==> config.mk <==
export PLATFORM = ihp-sg13g2
export DESIGN_NAME = cdb_arbiter
export DESIGN_NICKNAME = d
export VERILOG_FILES = /design/src/rtl/cdb_arbiter.sv
export SDC_FILE = /design/constraint.sdc
export NUM_CORES = 1
export LEC_CHECK = 0
export ABC_CLOCK_PERIOD_IN_PS = 1100
export BUFFER_PORTS_ARGS = -buffer_cell sg13g2_buf_2
export CAP_MARGIN = 10
export CELL_PAD_IN_SITES_DETAIL_PLACEMENT = 2
export CELL_PAD_IN_SITES_GLOBAL_PLACEMENT = 2
export CORE_UTILIZATION = 39
export DETAILED_ROUTE_END_ITERATION = 8
export PLACE_DENSITY = 0.86
export SLEW_MARGIN = 20
export SYNTH_ARGS = -nofsm -noshare
export SYNTH_HDL_FRONTEND = slang
export SYNTH_SLANG_ARGS = --single-unit
==> constraint.sdc <==
create_clock -name clk -period 1.1 [get_ports clk]
set_input_delay 0.22 -clock clk [delete_from_list [all_inputs] [get_ports clk]]
set_output_delay 0.22 -clock clk [all_outputs]
set_load 0.01 [all_outputs]
==> src/rtl/cdb_arbiter.sv <==
// cdb_arbiter
//
// Shares one common data bus (CDB) among N_SRC execution units. Every source
// owns a small private FIFO; a round-robin arbiter drains at most one FIFO head
// per cycle into a registered broadcast that goes to the ROB and the
// reservation stations. A flush (mispredict) discards everything in flight.
//
// Ports
//   clk          clock
//   rst          synchronous active-high reset
//   flush        synchronous discard of all pending results
//   src_valid    per-source result valid
//   src_rob_id   per-source tag, source i at [i*ROB_BIT +: ROB_BIT]
//   src_data     per-source result, source i at [i*DATA_WIDTH +: DATA_WIDTH]
//   src_ready    per-source FIFO can accept (registered count only)
//   cdb_en       broadcast valid
//   cdb_rob_id   broadcast tag
//   cdb_data     broadcast value
//   cdb_src      index of the granted source
//   busy         any FIFO non-empty

module cdb_arbiter #(
    parameter int N_SRC      = 3,
    parameter int ROB_BIT    = 5,
    parameter int DATA_WIDTH = 32,
    parameter int FIFO_DEPTH = 2
) (
    input  logic                          clk,
    input  logic                          rst,
    input  logic                          flush,
    input  logic [N_SRC-1:0]              src_valid,
    input  logic [N_SRC*ROB_BIT-1:0]      src_rob_id,
    input  logic [N_SRC*DATA_WIDTH-1:0]   src_data,
    output logic [N_SRC-1:0]              src_ready,
    output logic                          cdb_en,
    output logic [ROB_BIT-1:0]            cdb_rob_id,
    output logic [DATA_WIDTH-1:0]         cdb_data,
    output logic [1:0]                    cdb_src,
    output logic                          busy
);

    localparam int          PTR_W    = $clog2(FIFO_DEPTH);
    localparam int          CNT_W    = PTR_W + 1;
    localparam logic [1:0]  LAST_RST = 2'(N_SRC - 1);

    // FIFO storage and bookkeeping
    logic [ROB_BIT-1:0]    r_mem_rob  [N_SRC][FIFO_DEPTH];
    logic [DATA_WIDTH-1:0] r_mem_data [N_SRC][FIFO_DEPTH];
    logic [PTR_W-1:0]      r_wptr     [N_SRC];
    logic [PTR_W-1:0]      r_rptr     [N_SRC];
    logic [CNT_W-1:0]      r_cnt      [N_SRC];

    // Arbiter and broadcast registers
    logic [1:0]            r_last_grant;
    logic                  r_cdb_en;
    logic [ROB_BIT-1:0]    r_cdb_rob_id;
    logic [DATA_WIDTH-1:0] r_cdb_data;
    logic [1:0]            r_cdb_src;

    logic [N_SRC-1:0]      w_ready;
    logic [N_SRC-1:0]      w_nonempty;
    logic [N_SRC-1:0]      w_push;
    logic [N_SRC-1:0]      w_pop;
    logic                  w_grant_valid;
    logic [1:0]            w_grant_idx;
    logic [ROB_BIT-1:0]    w_head_rob;
    logic [DATA_WIDTH-1:0] w_head_data;

    // Ready comes only from the registered count: a pop in the same cycle does
    // not open the FIFO, which keeps ready free of any path from the arbiter.
    always_comb begin
        w_ready    = '0;
        w_nonempty = '0;
        w_push     = '0;
        for (int i = 0; i < N_SRC; i++) begin
            w_ready[i]    = (r_cnt[i] < CNT_W'(FIFO_DEPTH));
            w_nonempty[i] = (r_cnt[i] != '0);
            w_push[i]     = src_valid[i] & w_ready[i];
        end
    end

    // Round-robin search starting one past the last winner, wrapping mod N_SRC.
    always_comb begin
        w_grant_valid = 1'b0;
        w_grant_idx   = '0;
        for (int k = 1; k <= N_SRC; k++) begin
            for (int j = 0; j < N_SRC; j++) begin
                if (!w_grant_valid && w_nonempty[j] &&
                    (j == ((int'(r_last_grant) + k) % N_SRC))) begin
                    w_grant_valid = 1'b1;
                    w_grant_idx   = 2'(j);
                end
            end
        end
    end

    // Pop vector and head-of-winner mux
    always_comb begin
        w_pop       = '0;
        w_head_rob  = '0;
        w_head_data = '0;
        for (int i = 0; i < N_SRC; i++) begin
            if (w_grant_valid && (w_grant_idx == 2'(i))) begin
                w_pop[i]    = 1'b1;
                w_head_rob  = r_mem_rob[i][r_rptr[i]];
                w_head_data = r_mem_data[i][r_rptr[i]];
            end
        end
    end

    // Data storage carries no reset; validity lives entirely in the pointers.
    always_ff @(posedge clk) begin
        for (int i = 0; i < N_SRC; i++) begin
            if (w_push[i]) begin
                r_mem_rob[i][r_wptr[i]]  <= src_rob_id[i*ROB_BIT +: ROB_BIT];
                r_mem_data[i][r_wptr[i]] <= src_data[i*DATA_WIDTH +: DATA_WIDTH];
            end
        end
    end

    // Pointers and counts; flush drops both the pushes and the pop of this cycle.
    always_ff @(posedge clk) begin
        if (rst || flush) begin
            for (int i = 0; i < N_SRC; i++) begin
                r_wptr[i] <= '0;
                r_rptr[i] <= '0;
                r_cnt[i]  <= '0;
            end
        end else begin
            for (int i = 0; i < N_SRC; i++) begin
                if (w_push[i]) begin
                    r_wptr[i] <= r_wptr[i] + PTR_W'(1);
                end
                if (w_pop[i]) begin
                    r_rptr[i] <= r_rptr[i] + PTR_W'(1);
                end
                case ({w_push[i], w_pop[i]})
                    2'b10:   r_cnt[i] <= r_cnt[i] + CNT_W'(1);
                    2'b01:   r_cnt[i] <= r_cnt[i] - CNT_W'(1);
                    default: r_cnt[i] <= r_cnt[i];
                endcase
            end
        end
    end

    // Broadcast register and round-robin pointer. Tag/data hold their last
    // value when idle or flushed; consumers look at cdb_en only.
    always_ff @(posedge clk) begin
        if (rst) begin
            r_cdb_en     <= 1'b0;
            r_cdb_rob_id <= '0;
            r_cdb_data   <= '0;
            r_cdb_src    <= '0;
            r_last_grant <= LAST_RST;
        end else if (flush) begin
            r_cdb_en     <= 1'b0;
            r_last_grant <= LAST_RST;
        end else begin
            r_cdb_en <= w_grant_valid;
            if (w_grant_valid) begin
                r_cdb_rob_id <= w_head_rob;
                r_cdb_data   <= w_head_data;
                r_cdb_src    <= w_grant_idx;
                r_last_grant <= w_grant_idx;
            end
        end
    end

    assign src_ready  = w_ready;
    assign busy       = |w_nonempty;
    assign cdb_en     = r_cdb_en;
    assign cdb_rob_id = r_cdb_rob_id;
    assign cdb_data   = r_cdb_data;
    assign cdb_src    = r_cdb_src;

endmodule

==> out/results.txt, run 1 <==
Result of the run: finished with violations
Failing checks: negative setup slack
Max-fanout violation count: 0
Synth unique cells: 37
Data required time at the worst endpoint: 1.28 ns
Top Family by Delay on Critical Path: buffers and inverters
Antenna Nets Post-Route: 0
CTS max path bufs: 3
Smallest hold slack: 0.111 ns
Worst setup EP type: flip-flop
Top post-synthesis cells by area: sg13g2_dfrbpq_1 58%, sg13g2_mux2_1 23%, sg13g2_a221oi_1 3.0%
Setup violation total in the final timing report: 47
Dominant cell type by area after synthesis: sg13g2_dfrbpq_1
Cells after Synth: 945
Cell area after layout: 30100 sq um
Path type of the worst min-delay path: primary input to flip-flop
Area share of the leading cell type in the synthesized netlist: 58.2%
Logic depth of the worst register-to-register path: 9
Placeable core region: 58900 sq um
# port buffers: 160
Final Hold Violating Endpoints: 0
Dominant cell type by count on the critical path: sg13g2_buf_8
Internal power summed over all cells: 0.0231 W
Area grow syn2layout: 29.6%
Wire length after detailed routing: 54700 um
Highest clock rate: 790 MHz
Number of hold buffers added after cts: 0
Slew headroom: 90.2%
DRC errors left: 0
Syn avg cell area: 24.6 sq um
Proportion of synthesized chip area in sequential cells: 58.2%
Sw power: 0.00482 W
Number of top-level pins: 161
Antenna violations before repair: 0
Sinks on the clock net: 276
Slowest Stage Delay on Critical Path: 0.26 ns
Reported max-cap violation count: 0
Residual overflow from global routing: 0
Number of synthesis warnings: 3
Worst Clk Skew: 0.00928 ns
Final critical-path required period: 1.27 ns
Number of antenna diodes: 0
Unrepaired setup endpoints after global routing: true
Wire length of the first global-routing pass: 79700 um
Actual transition at the worst max-transition pin: 0.246 ns
Number of detailed-route iterations in the first pass: 4
Clock transition at the registers of the reported paths: 0.03 ns
Num tapcells: 0
Weighted congestion reported at the end of routability-driven placement: 0.500
Multi-input gate area: 8530 sq um
Drt via density: 5.70
Part of the total power dissipated in sequential elements: 58.2%
Share of the cycle needed by the critical path after routing: 115%
Vertical die dimension: 279 um
Maximum level of the CTS H-tree: 3
Row cnt: 64
Die Outline Area: 77800 sq um
Setup Crit Path Kind: flip-flop to flip-flop
Share of total power in combinational logic: 9.7%
Share of total power in the clock network: 32.1%
Via count of the first global-routing pass: 9929
Clock insertion delay at the later pin of the skew report: 0.31 ns
Power density over the cells: 927 nW/um^2
Maximum number of pins on one net before global-route repair: 9
Final count of pins violating max slew: 0
Max VDD drop: 0.0127 V
FILL cells: 3399
Starting density of the core: 39.4%
Library cell used as clock root buffer: sg13g2_buf_8
CP bufs+invs: 4
Cells along the critical path: or4_2 > buf_4 > a21oi_2 > buf_8 > buf_8 > buf_1 > a21o_1 > a221oi_1 > nor2_1
Estimated wirelength of the detail-placed design: 40800 um
Critical path fanouts, max: 4
Number of nets in the layout: 1643
Net Sw Frac: 17.3%
Drt wl/cell: 35.8 um
Min setup slack post-route: -0.167 ns
Total stage count of the critical path: 9
Storage cell area: 13500 sq um
Critical path launch point type: flip-flop
Leak Pwr: 2020 nW
Number of synthesized register bits: 276
CP max stage cell: sg13g2_or4_2
Summed instance area of the synthesized netlist: 23200 sq um
Reg2Reg Setup Slack: -0.17 ns
Area after detailed placement: 27500 sq um
Clock tree from TritonCTS: done
WP data arrival: 1.45 ns
TritonCTS Buffers: 44
Worst Hold Path Cells: 2
Number of DRC markers after the initial detailed-route iteration: 320
Number of vias in the routed layout: 8715
Die Span X: 279 um
Overall track demand over capacity in global routing: 9.02%
Share of post-route cells with drive strength above 1: 23.1%
[cell usage after synthesis]
cell	n
sg13g2_nand3_1	5
sg13g2_xor2_1	5
sg13g2_or4_2	1
sg13g2_nand2b_1	11
sg13g2_dfrbpq_1	276
sg13g2_mux2_1	298
sg13g2_and4_1	1
sg13g2_buf_4	20
sg13g2_nor2_2	3
sg13g2_nand2b_2	2
sg13g2_nor3_1	1
sg13g2_and2_1	2
sg13g2_or2_2	2
sg13g2_nor4_2	1
sg13g2_nor2b_2	1
sg13g2_nor2b_1	31
sg13g2_buf_1	17
sg13g2_a21o_1	10
sg13g2_a221oi_1	48
sg13g2_buf_16	6
sg13g2_a21oi_1	39
sg13g2_inv_2	3
sg13g2_inv_1	3
sg13g2_a22oi_1	5
sg13g2_and3_1	26
sg13g2_or3_1	1
sg13g2_nand2_2	1
sg13g2_xnor2_1	1
sg13g2_nand2_1	18
sg13g2_buf_8	15
sg13g2_buf_2	16
sg13g2_tiehi	1
sg13g2_o21ai_1	39
sg13g2_nor2_1	28
sg13g2_mux2_2	1
sg13g2_or2_1	4
sg13g2_a21oi_2	3
[worst paths after layout]
path                                     endpoint          from
worst max-delay path                  cdb_data[3]   r_cnt[0][1]
worst min-delay path            r_mem_data[0][54]  src_data[22]
worst max register to register        cdb_data[3]   r_cnt[0][1]
worst min register to register         cdb_src[1]    cdb_src[1]
[through the flow]
stage / setup slack [ns] / TNS, ns / cells / total power, W / util (%)
finish: -0.167 / -4.58 / 1530 / 0.0279 / 51.1
CTS: -0.165 / -3.32 / 1525 / 0.0279 / 50.8
global placement: -0.111 / -5.59 / 1461 / 0.0187 / 46.7
floorplan: -0.0282 / -0.517 / 1220 / 0.0179 / -
global route: -0.239 / -8.86 / 1530 / 0.0287 / 51.1
detailed placement: -0.131 / -8.56 / 1461 / 0.0189 / 46.7
[power groups by stage]
stage	logic, W	clock network [W]	registers (W)
after floorplan	0.00177	0	0.0161
after global placement	0.00246	0	0.0163
after detailed placement	0.00256	0	0.0164
after CTS	0.00267	0.00899	0.0163
after global routing	0.00295	0.00936	0.0164
final	0.00272	0.00895	0.0163
[flip-flops by register name, summed over array words and instances (netlist names)]
signal and cells:
cdb_en 1, cdb_src 2, r_cnt 6, cdb_rob_id 5, cdb_data 32, r_mem_rob 30, r_wptr 3, r_rptr 3
r_last_grant 2, r_mem_data 192
[placed cells by master (no fill, tap or decap), types with 2 or more instances in the layout]
cell / n
sg13g2_a21o_1: 10
sg13g2_a21oi_2: 5
sg13g2_inv_1: 2
sg13g2_or2_2: 3
sg13g2_buf_1: 69
sg13g2_nor2_1: 24
sg13g2_buf_2: 186
sg13g2_dfrbpq_1: 272
sg13g2_inv_2: 3
sg13g2_or2_1: 3
sg13g2_mux2_1: 298
sg13g2_nor2_2: 7
sg13g2_nand2b_2: 2
sg13g2_inv_4: 2
sg13g2_a21oi_1: 37
sg13g2_nand2_2: 7
sg13g2_buf_16: 44
sg13g2_and3_1: 26
sg13g2_nand2b_1: 11
sg13g2_a22oi_1: 5
sg13g2_nand2_1: 12
sg13g2_nor2b_1: 30
sg13g2_nor2b_2: 2
sg13g2_a221oi_1: 48
sg13g2_nand3_1: 5
sg13g2_buf_8: 64
sg13g2_buf_4: 20
sg13g2_tiehi: 276
sg13g2_o21ai_1: 39
sg13g2_xor2_1: 5
sg13g2_dfrbpq_2: 4
[per-layer routing]
metal   vias to the layer above  wire [um]  global-route usage [%]  share of wire, %
Metal5                        -          0                       0                 0
Metal4                        0        872                   0.293               1.6
Metal3                       86      22200                    13.5                41
Metal2                     4073      31600                    23.2                58
Metal1                     4556          -                       -                 -
[layout make-up]
type / count / area share, %
repair buffers: 334 / 13.1
tie cells: 276 / 6.65
clock inverters: 1 / 0.0362
flip-flops and latches: 276 / 44.9
inverters: 6 / 0.145
multi-input cells: 588 / 28.3
clock buffers: 49 / 6.73
[cell families after synthesis]
family,after synthesis,synth area share [%]
DFF,276,58.2
muxes,299,23.4
AOI/OAI and AO/OA,144,7.02
other,1,0.0313
xor gates and xnor gates,6,0.375
and+or+nand+nor,139,5.71
buffers and inverters,80,5.27
[what timing repair did]
item,CTS,global route
pin swaps,16,8
setup buffers,14,6
endpoints found under the setup margin,160,206
resized for setup,44,27
Power figures use the tool's default switching activity.
==> run 2: changes to the inputs <==
Settings changed: ABC_AREA set to 1, ABC_CLOCK_PERIOD_IN_PS 1100 to 1400, CTS_CLUSTER_DIAMETER set to 120, PLACE_DENSITY 0.86 to 0.91.
Clock period 1.1 ns to 1.4 ns, I/O delays scaled along.
==> run 2 against run 1 <==
Effect of this change: the flow still finishes with violations (negative setup slack); wire length is 47% higher; maximum frequency is 24% lower; global-route usage is 2.6 points higher; flip-flop and latch count stayed put; area after synthesis is 1.5% higher; worst setup slack worse by 0.094 ns; clock-buffer cell count stayed put; sequential share of layout area is 1.4 points lower; power is 15% lower; via count is 48% higher; die area is 1.3% higher; worst hold slack better by 0.045 ns; highest routed layer is now Metal5.
==> out/results.txt, run 2 <==
Slew headroom: 87.1% (-3.0 points)
Antenna Nets Post-Route: 0 (unchanged)
Area share of the leading cell type in the synthesized netlist: 57.4% (-0.84 points)
Actual transition at the worst max-transition pin: 0.322 ns (+0.0760 ns)
CTS max path bufs: 3 (unchanged)
Sinks on the clock net: 276 (unchanged)
Critical path launch point type: flip-flop
Number of top-level pins: 161 (unchanged)
Number of antenna diodes: 0 (unchanged)
Worst Hold Path Cells: 3 (+1)
Share of total power in combinational logic: 15.1% (+5.4 points)
# port buffers: 160 (unchanged)
Critical path fanouts, max: 6 (+2)
Proportion of synthesized chip area in sequential cells: 57.4% (-0.84 points)
Clock tree from TritonCTS: done
Clock transition at the registers of the reported paths: 0.03 ns (about the same)
Clock insertion delay at the later pin of the skew report: 0.33 ns (+0.02 ns)
Num tapcells: 0 (unchanged)
Max FFs per register: 192 (unchanged)
Hold Crit Start: src_data[78]
Internal power summed over all cells: 0.0184 W (-20%)
Number of nets in the layout: 2183 (+33%)
Starting density of the core: 39.7% (+0.27 points)
Reg2Reg Setup Slack: -0.26 ns (-0.09 ns)
Syn avg cell area: 16.1 sq um (-35%)
Most common cell after layout, fill and taps aside: sg13g2_nand2_1
Result of the run: finished with violations
Die Outline Area: 78800 sq um (+1.3%)
Number of vias in the routed layout: 12.9k (+48%)
Cells after Synth: 1467 (+55%)
Wire length after detailed routing: 80400 um (+47%)
Reg-to-Reg Start: r_cnt[2][0]
Synth unique cells: 27 (-27%)
Drt via density: 6.23 (+9.4%)
Placeable core region: 59300 sq um (+0.79%)
Worst setup EP type: flip-flop
Vertical die dimension: 281 um (+0.64%)
Leak Pwr: 1930 nW (-4.3%)
Summed instance area of the synthesized netlist: 23600 sq um (+1.5%)
Ys flop type: sg13g2_dfrbpq_1
Maximum number of pins on one net before global-route repair: 9 (unchanged)
Power density over the cells: 766 nW/um^2 (-17%)
Share of post-route cells with drive strength above 1: 20.3% (-2.8 points)
Max-fanout violation count: 0 (unchanged)
Maximum level of the CTS H-tree: 3 (unchanged)
DRC errors left: 0 (unchanged)
Path type of the worst min-delay path: primary input to flip-flop
Number of hold buffers added after cts: 0 (unchanged)
Via count of the first global-routing pass: 12.9k (+30%)
Logic depth of the worst register-to-register path: 13 (+4)
Wire length of the first global-routing pass: 103000 um (+29%)
Sw power: 0.00539 W (+12%)
Residual overflow from global routing: 0 (unchanged)
Row cnt: 64 (unchanged)
Drt wl/cell: 38.9 um (+8.6%)
Post-Route Setup TNS: -7.32 ns (-2.73 ns)
Share of total power in the clock network: 30.7% (-1.4 points)
TritonCTS Buffers: 44 (unchanged)
Net Sw Frac: 22.6% (+5.4 points)
Reported max-cap violation count: 0 (unchanged)
Data required time at the worst endpoint: 1.59 ns (+0.31 ns)
Most frequent cell after synthesis: sg13g2_nand2_1
WP data arrival: 1.85 ns (+0.40 ns)
Layout Cells excl Fill: 2070 (+35%)
Highest-count cells in the layout ignoring fill and taps: 303 x sg13g2_nand2_1, 276 x sg13g2_tiehi, 270 x sg13g2_dfrbpq_1
Number of synthesized register bits: 276 (unchanged)
Overall power after layout: 0.0238 W (-15%)
Number of synthesis warnings: 3 (unchanged)
Die Span X: 281 um (+0.64%)
Final critical-path required period: 1.66 ns (+0.394 ns)
Antenna violations before repair: 0 (unchanged)
Setup Crit Path Kind: flip-flop to flip-flop
Overall track demand over capacity in global routing: 11.6% (+2.6 points)
Weighted congestion reported at the end of routability-driven placement: 0.501 (about the same)
Failing checks: negative setup slack
Library cell used as clock root buffer: sg13g2_buf_8
Estimated wirelength of the detail-placed design: 49000 um (+20%)
Worst hold endpoint: r_mem_data[0][142]
Highest clock rate: 602 MHz (-24%)
Final Hold Violating Endpoints: 0 (unchanged)
Number of DRC markers after the initial detailed-route iteration: 976 (+200%)
Max VDD drop: 0.0247 V (+95%)
Number of detailed-route iterations in the first pass: 4 (unchanged)
Min setup slack post-route: -0.260 ns (-0.0939 ns)
Dominant cell type by area after synthesis: sg13g2_dfrbpq_1
Most frequent cells after synthesis: 339 x sg13g2_nand2_1, 276 x sg13g2_dfrbpq_1, 268 x sg13g2_o21ai_1, 132 x sg13g2_inv_1, 87 x sg13g2_a21oi_1
Unrepaired setup endpoints after global routing: true
Area grow syn2layout: 32.0%
Share of the cycle needed by the critical path after routing: 119% (+3.5 points)
Top post-synthesis cells by area: sg13g2_dfrbpq_1 57%, sg13g2_nand2_1 10%, sg13g2_o21ai_1 10%
FILL cells: 3723 (+9.5%)
Destination of the worst register-to-register timing path: cdb_rob_id[0]
Placed instance count: 1984 (+36%)
Setup violation total in the final timing report: 49 (+4.3%)
Part of the total power dissipated in sequential elements: 54.2% (-4.0 points)
Worst Clk Skew: 0.0170 ns (+0.00768 ns)
Final count of pins violating max slew: 0 (unchanged)
[run 2: cell types whose count changed after synthesis, moves of 54 or more]
cell / previous run / this run
sg13g2_buf_1: 17 / 75
sg13g2_nand2_1: 18 / 339
sg13g2_inv_1: 3 / 132
sg13g2_o21ai_1: 39 / 268
sg13g2_nand2b_1: 11 / 65
sg13g2_mux2_1: 298 / 41
[run 2: worst max path at each step]
stage / from / endpoint / slack [ns] / depth (start not counted)
detailed placement: r_cnt[0][1] / cdb_data[30] / -0.18 / 11
global route: r_last_grant[1] / cdb_data[2] / -0.29 / 13
floorplan: r_last_grant[1] / cdb_data[30] / 0.23 / 14
CTS: r_last_grant[0] / cdb_data[2] / -0.03 / 11
global placement: r_last_grant[1] / cdb_data[28] / 0.05 / 11
finish: r_cnt[2][0] / cdb_rob_id[0] / -0.26 / 13
[run 2: repair_timing]
| item | 4_1_cts | 5_1_grt |
|---|---|---|
| pin swaps | 10 | 45 |
| hold endpoints to repair | 0 | 0 |
| setup buffers | 13 | 23 |
| resized for setup | 30 | 146 |
| setup endpoints to repair | 41 | 86 |
[run 2: stage by stage]
| stage | setup WS, ns | hold WS (ns) | cell area (sq um) | util, % |
|---|---|---|---|---|
| 2_1_floorplan | 0.235 | 0.266 | 25600 | - |
| 3_3_place_gp | 0.0501 | 0.275 | 27800 | 46.8 |
| 3_5_place_dp | -0.180 | 0.282 | 27800 | 46.8 |
| 4_1_cts | -0.0277 | 0.129 | 30000 | 50.6 |
| 5_1_grt | -0.294 | 0.122 | 31100 | 52.4 |
| 6_report | -0.260 | 0.155 | 31100 | 52.4 |
[run 2: power groups by stage]
stage	clock, W	sequential [W]	combinational [W]
global placement	0	0.0128	0.00253
detailed placement	0	0.0129	0.00269
CTS	0.00712	0.0128	0.00288
global route	0.00757	0.0130	0.00388
finish	0.00731	0.0129	0.00360
floorplan	0	0.0127	0.00165
[run 2: worst max-delay path, cell delays in order (launching register included)]
cell and delay, ns:
sg13g2_dfrbpq_2 0.20, sg13g2_nor2_2 0.14, sg13g2_inv_4 0.07, sg13g2_buf_8 0.08, sg13g2_nand2_2 0.04, sg13g2_nand2_2 0.09
sg13g2_nor3_2 0.24, sg13g2_nor2b_2 0.11, sg13g2_buf_2 0.10, sg13g2_buf_8 0.09, sg13g2_buf_16 0.08, sg13g2_o21ai_1 0.09
sg13g2_nor2_2 0.10, sg13g2_a21oi_1 0.09
[run 2: logic make-up after synthesis]
kind of cell              Yosys count  synth area share, %
AOI/OAI and AO/OA                 368                 14.3
DFF                               276                 57.4
buffers and inverters             233                 6.74
muxes                              41                 3.16
and+or+nand+nor                   543                 18.1
xor gates and xnor gates            5                0.308
other                               1               0.0308
[run 2: area by class of cell]
type	count	area (sq um)	share of cell area, %
repair buffers	375	3910	12.6
clock inverters	1	10.9	0.0350
clock buffers	49	2030	6.52
flip-flops and latches	276	13500	43.5
multi-input cells	957	8830	28.4
tie cells	276	2000	6.44
inverters	136	780	2.51
[run 2: per-layer routing]
| layer | wire length (um) | vias up | GRT usage, % |
|---|---|---|---|
| Metal4 | 5260 | 2 | 0.673 |
| Metal2 | 44500 | 6436 | 30.7 |
| Metal1 | - | 5888 | - |
| Metal3 | 30600 | 569 | 16.6 |
| Metal5 | 43 | - | 0 |
==> run 3: changes to the inputs <==
Settings changed: ABC_AREA 1 to not set, CORE_UTILIZATION 39 to 43, PLACE_DENSITY 0.91 to 0.9.
==> run 3 against run 2 <==
Effect of this change: the run now ends clean; die area shrank 9.3%; cell count decreased by 29%; combinational power is 46% lower; clock power is 4.5% lower; worst setup slack better by 0.31 ns; critical path depth shrank 6; sequential power barely moved; utilization rose by 1.3 points; non-clock buffer count decreased by 109; power down 9.0%; critical endpoint is now cdb_data[1]; largest power group unchanged.
==> out/results.txt, run 3 (synthesis results as in run 1) <==
Worst setup EP type: flip-flop
Placeable core region: 53500 sq um (-9.9%)
TritonCTS Buffers: 44 (unchanged)
Logic depth of the worst register-to-register path: 7 (-6)
Setup violation total in the final timing report: 0 (-100%)
CTS max path bufs: 3 (unchanged)
Most common cell after layout, fill and taps aside: sg13g2_mux2_1
Number of hold buffers added after cts: 0 (unchanged)
Max FFs per register: 192 (unchanged)
Number of top-level pins: 161 (unchanged)
Total stage count of the critical path: 7 (-6)
Sw power: 0.00367 W (-32%)
Worst Clk Skew: 0.00784 ns (-0.00911 ns)
Clock transition at the registers of the reported paths: 0.03 ns (about the same)
Top Family by Delay on Critical Path: simple AND/OR/NAND/NOR gates
Number of vias in the routed layout: 8360 (-35%)
Library cell used as clock root buffer: sg13g2_buf_8
Layout Cells excl Fill: 1462 (-29%)
Internal power summed over all cells: 0.0180 W (-2.3%)
Data required time at the worst endpoint: 1.56 ns (-0.03 ns)
Slowest Stage Delay on Critical Path: 0.29 ns (+0.05 ns)
Cells along the critical path: or4_2 > a21oi_2 > buf_8 > buf_1 > and3_1 > a221oi_1 > o21ai_1
Wire length of the first global-routing pass: 76600 um (-26%)
Wire length after detailed routing: 51200 um (-36%)
Estimated wirelength of the detail-placed design: 39900 um (-19%)
Clock insertion delay at the later pin of the skew report: 0.31 ns (-0.02 ns)
Utilization of the core after routing: 53.7% (+1.3 points)
Sinks on the clock net: 276 (unchanged)
Net Sw Frac: 16.9% (-5.7 points)
Share of the cycle needed by the critical path after routing: 96.7% (-22 points)
Power density over the cells: 755 nW/um^2 (-1.4%)
Share of total power in the clock network: 32.2% (+1.5 points)
Wire length on Metal2: 29800 um (-33%)
Num tapcells: 0 (unchanged)
Share of total power in combinational logic: 8.9% (-6.2 points)
Slew headroom: 89.1% (+1.9 points)
Final count of pins violating max slew: 0 (unchanged)
Area grow syn2layout: 23.7%
Sum of Metal4 wire segment lengths after detailed routing: 364 um (-93%)
Maximum number of pins on one net before global-route repair: 9 (unchanged)
Die Outline Area: 71500 sq um (-9.3%)
DRC errors left: 0 (unchanged)
Share of post-route cells with drive strength above 1: 20.1% (-0.18 points)
Cell area after layout: 28700 sq um (-7.6%)
Setup Crit Path Kind: flip-flop to flip-flop
Routed length on Metal3: 21000 um (-31%)
Reported max-cap violation count: 0 (unchanged)
Actual transition at the worst max-transition pin: 0.274 ns (-0.0481 ns)
Worst Hold Path Cells: 2 (-1)
Path type of the worst min-delay path: primary input to flip-flop
Area after detailed placement: 26600 sq um (-4.3%)
# port buffers: 160 (unchanged)
Residual overflow from global routing: 0 (unchanged)
Post-Route Setup TNS: 0 ns (+7.32 ns)
Result of the run: completed
Final Hold Violating Endpoints: 0 (unchanged)
Via count of the first global-routing pass: 9552 (-26%)
Max-fanout violation count: 0 (unchanged)
Critical path launch point type: flip-flop
Highest-count cells in the layout ignoring fill and taps: 298 x sg13g2_mux2_1, 276 x sg13g2_tiehi, 273 x sg13g2_dfrbpq_1
Drt wl/cell: 35.0 um (-9.9%)
Clock tree from TritonCTS: done
WP data arrival: 1.52 ns (-0.33 ns)
Part of the total power dissipated in sequential elements: 58.9% (+4.7 points)
Unrepaired setup endpoints after global routing: true
Final critical-path required period: 1.35 ns (-0.307 ns)
Number of DRC markers after the initial detailed-route iteration: 317 (-68%)
Max VDD drop: 0.0372 V (+51%)
CP max stage cell: sg13g2_or4_2
Critical path fanouts, max: 7 (+1)
Drt via density: 5.72 (-8.2%)
Weighted congestion reported at the end of routability-driven placement: 0.514 (+2.6%)
Antenna violations before repair: 0 (unchanged)
Starting density of the core: 43.4% (+3.7 points)
Smallest hold slack: 0.128 ns (-0.0269 ns)
Highest clock rate: 739 MHz (+23%)
Placed instance count: 1409 (-29%)
Antenna Nets Post-Route: 0 (unchanged)
Leak Pwr: 1730 nW (-10%)
Die Span X: 267 um (-4.8%)
Number of nets in the layout: 1575 (-28%)
Vertical die dimension: 267 um (-4.8%)
CP bufs+invs: 2 (-3)
Number of detailed-route iterations in the first pass: 4 (unchanged)
Number of antenna diodes: 0 (unchanged)
Row cnt: 61 (-4.7%)
Overall track demand over capacity in global routing: 9.32% (-2.3 points)
Maximum level of the CTS H-tree: 3 (unchanged)
## run 3: repair_timing
item	in CTS	in global routing
pin swaps	1	4
setup endpoints to repair	3	30
resized for setup	2	12
setup buffers	1	2
## run 3: metal layers
metal | part of all wire (%) | track usage, % | vias to the layer above
Metal1 | - | - | 4417
Metal2 | 58 | 24.6 | 3884
Metal3 | 41 | 13.8 | 59
Metal4 | 0.71 | 0.0540 | 0
Metal5 | 0 | 0 | -
## run 3: path summary, 6_finish.rpt
| kind | startpoint | end | slack (ns) |
|---|---|---|---|
| worst min-delay path | rst | cdb_src[1] | 0.13 |
| worst min register to register | cdb_src[1] | cdb_src[1] | 0.30 |
| worst max register to register | r_cnt[2][1] | cdb_data[1] | 0.05 |
| worst max-delay path | r_cnt[2][1] | cdb_data[1] | 0.05 |
## run 3: final cells by class
type / count / area, sq um
Clock buffer: 49 / 2030
Clock inverter: 1 / 10.9
Fill cell: 3032 / 24700
Inverter: 6 / 38.1
Multi-Input combinational cell: 588 / 8470
Sequential cell: 276 / 13500
Tie cell: 276 / 2000
Timing Repair Buffer: 266 / 2640
## run 3: through the flow
stage                     setup slack [ns]  power (W)
after floorplan                      0.227     0.0140
after global placement              0.0865     0.0146
after detailed placement            0.0400     0.0147
after CTS                           0.0144     0.0218
after global routing               -0.0121     0.0223
final                               0.0462     0.0217
## run 3: power groups by stage
stage               clock network [W]  registers [W]  logic [W]
floorplan                           0         0.0126    0.00138
global placement                    0         0.0128    0.00182
detailed placement                  0         0.0128    0.00189
CTS                           0.00705         0.0128    0.00192
global route                  0.00734         0.0129    0.00212
finish                        0.00698         0.0128    0.00193
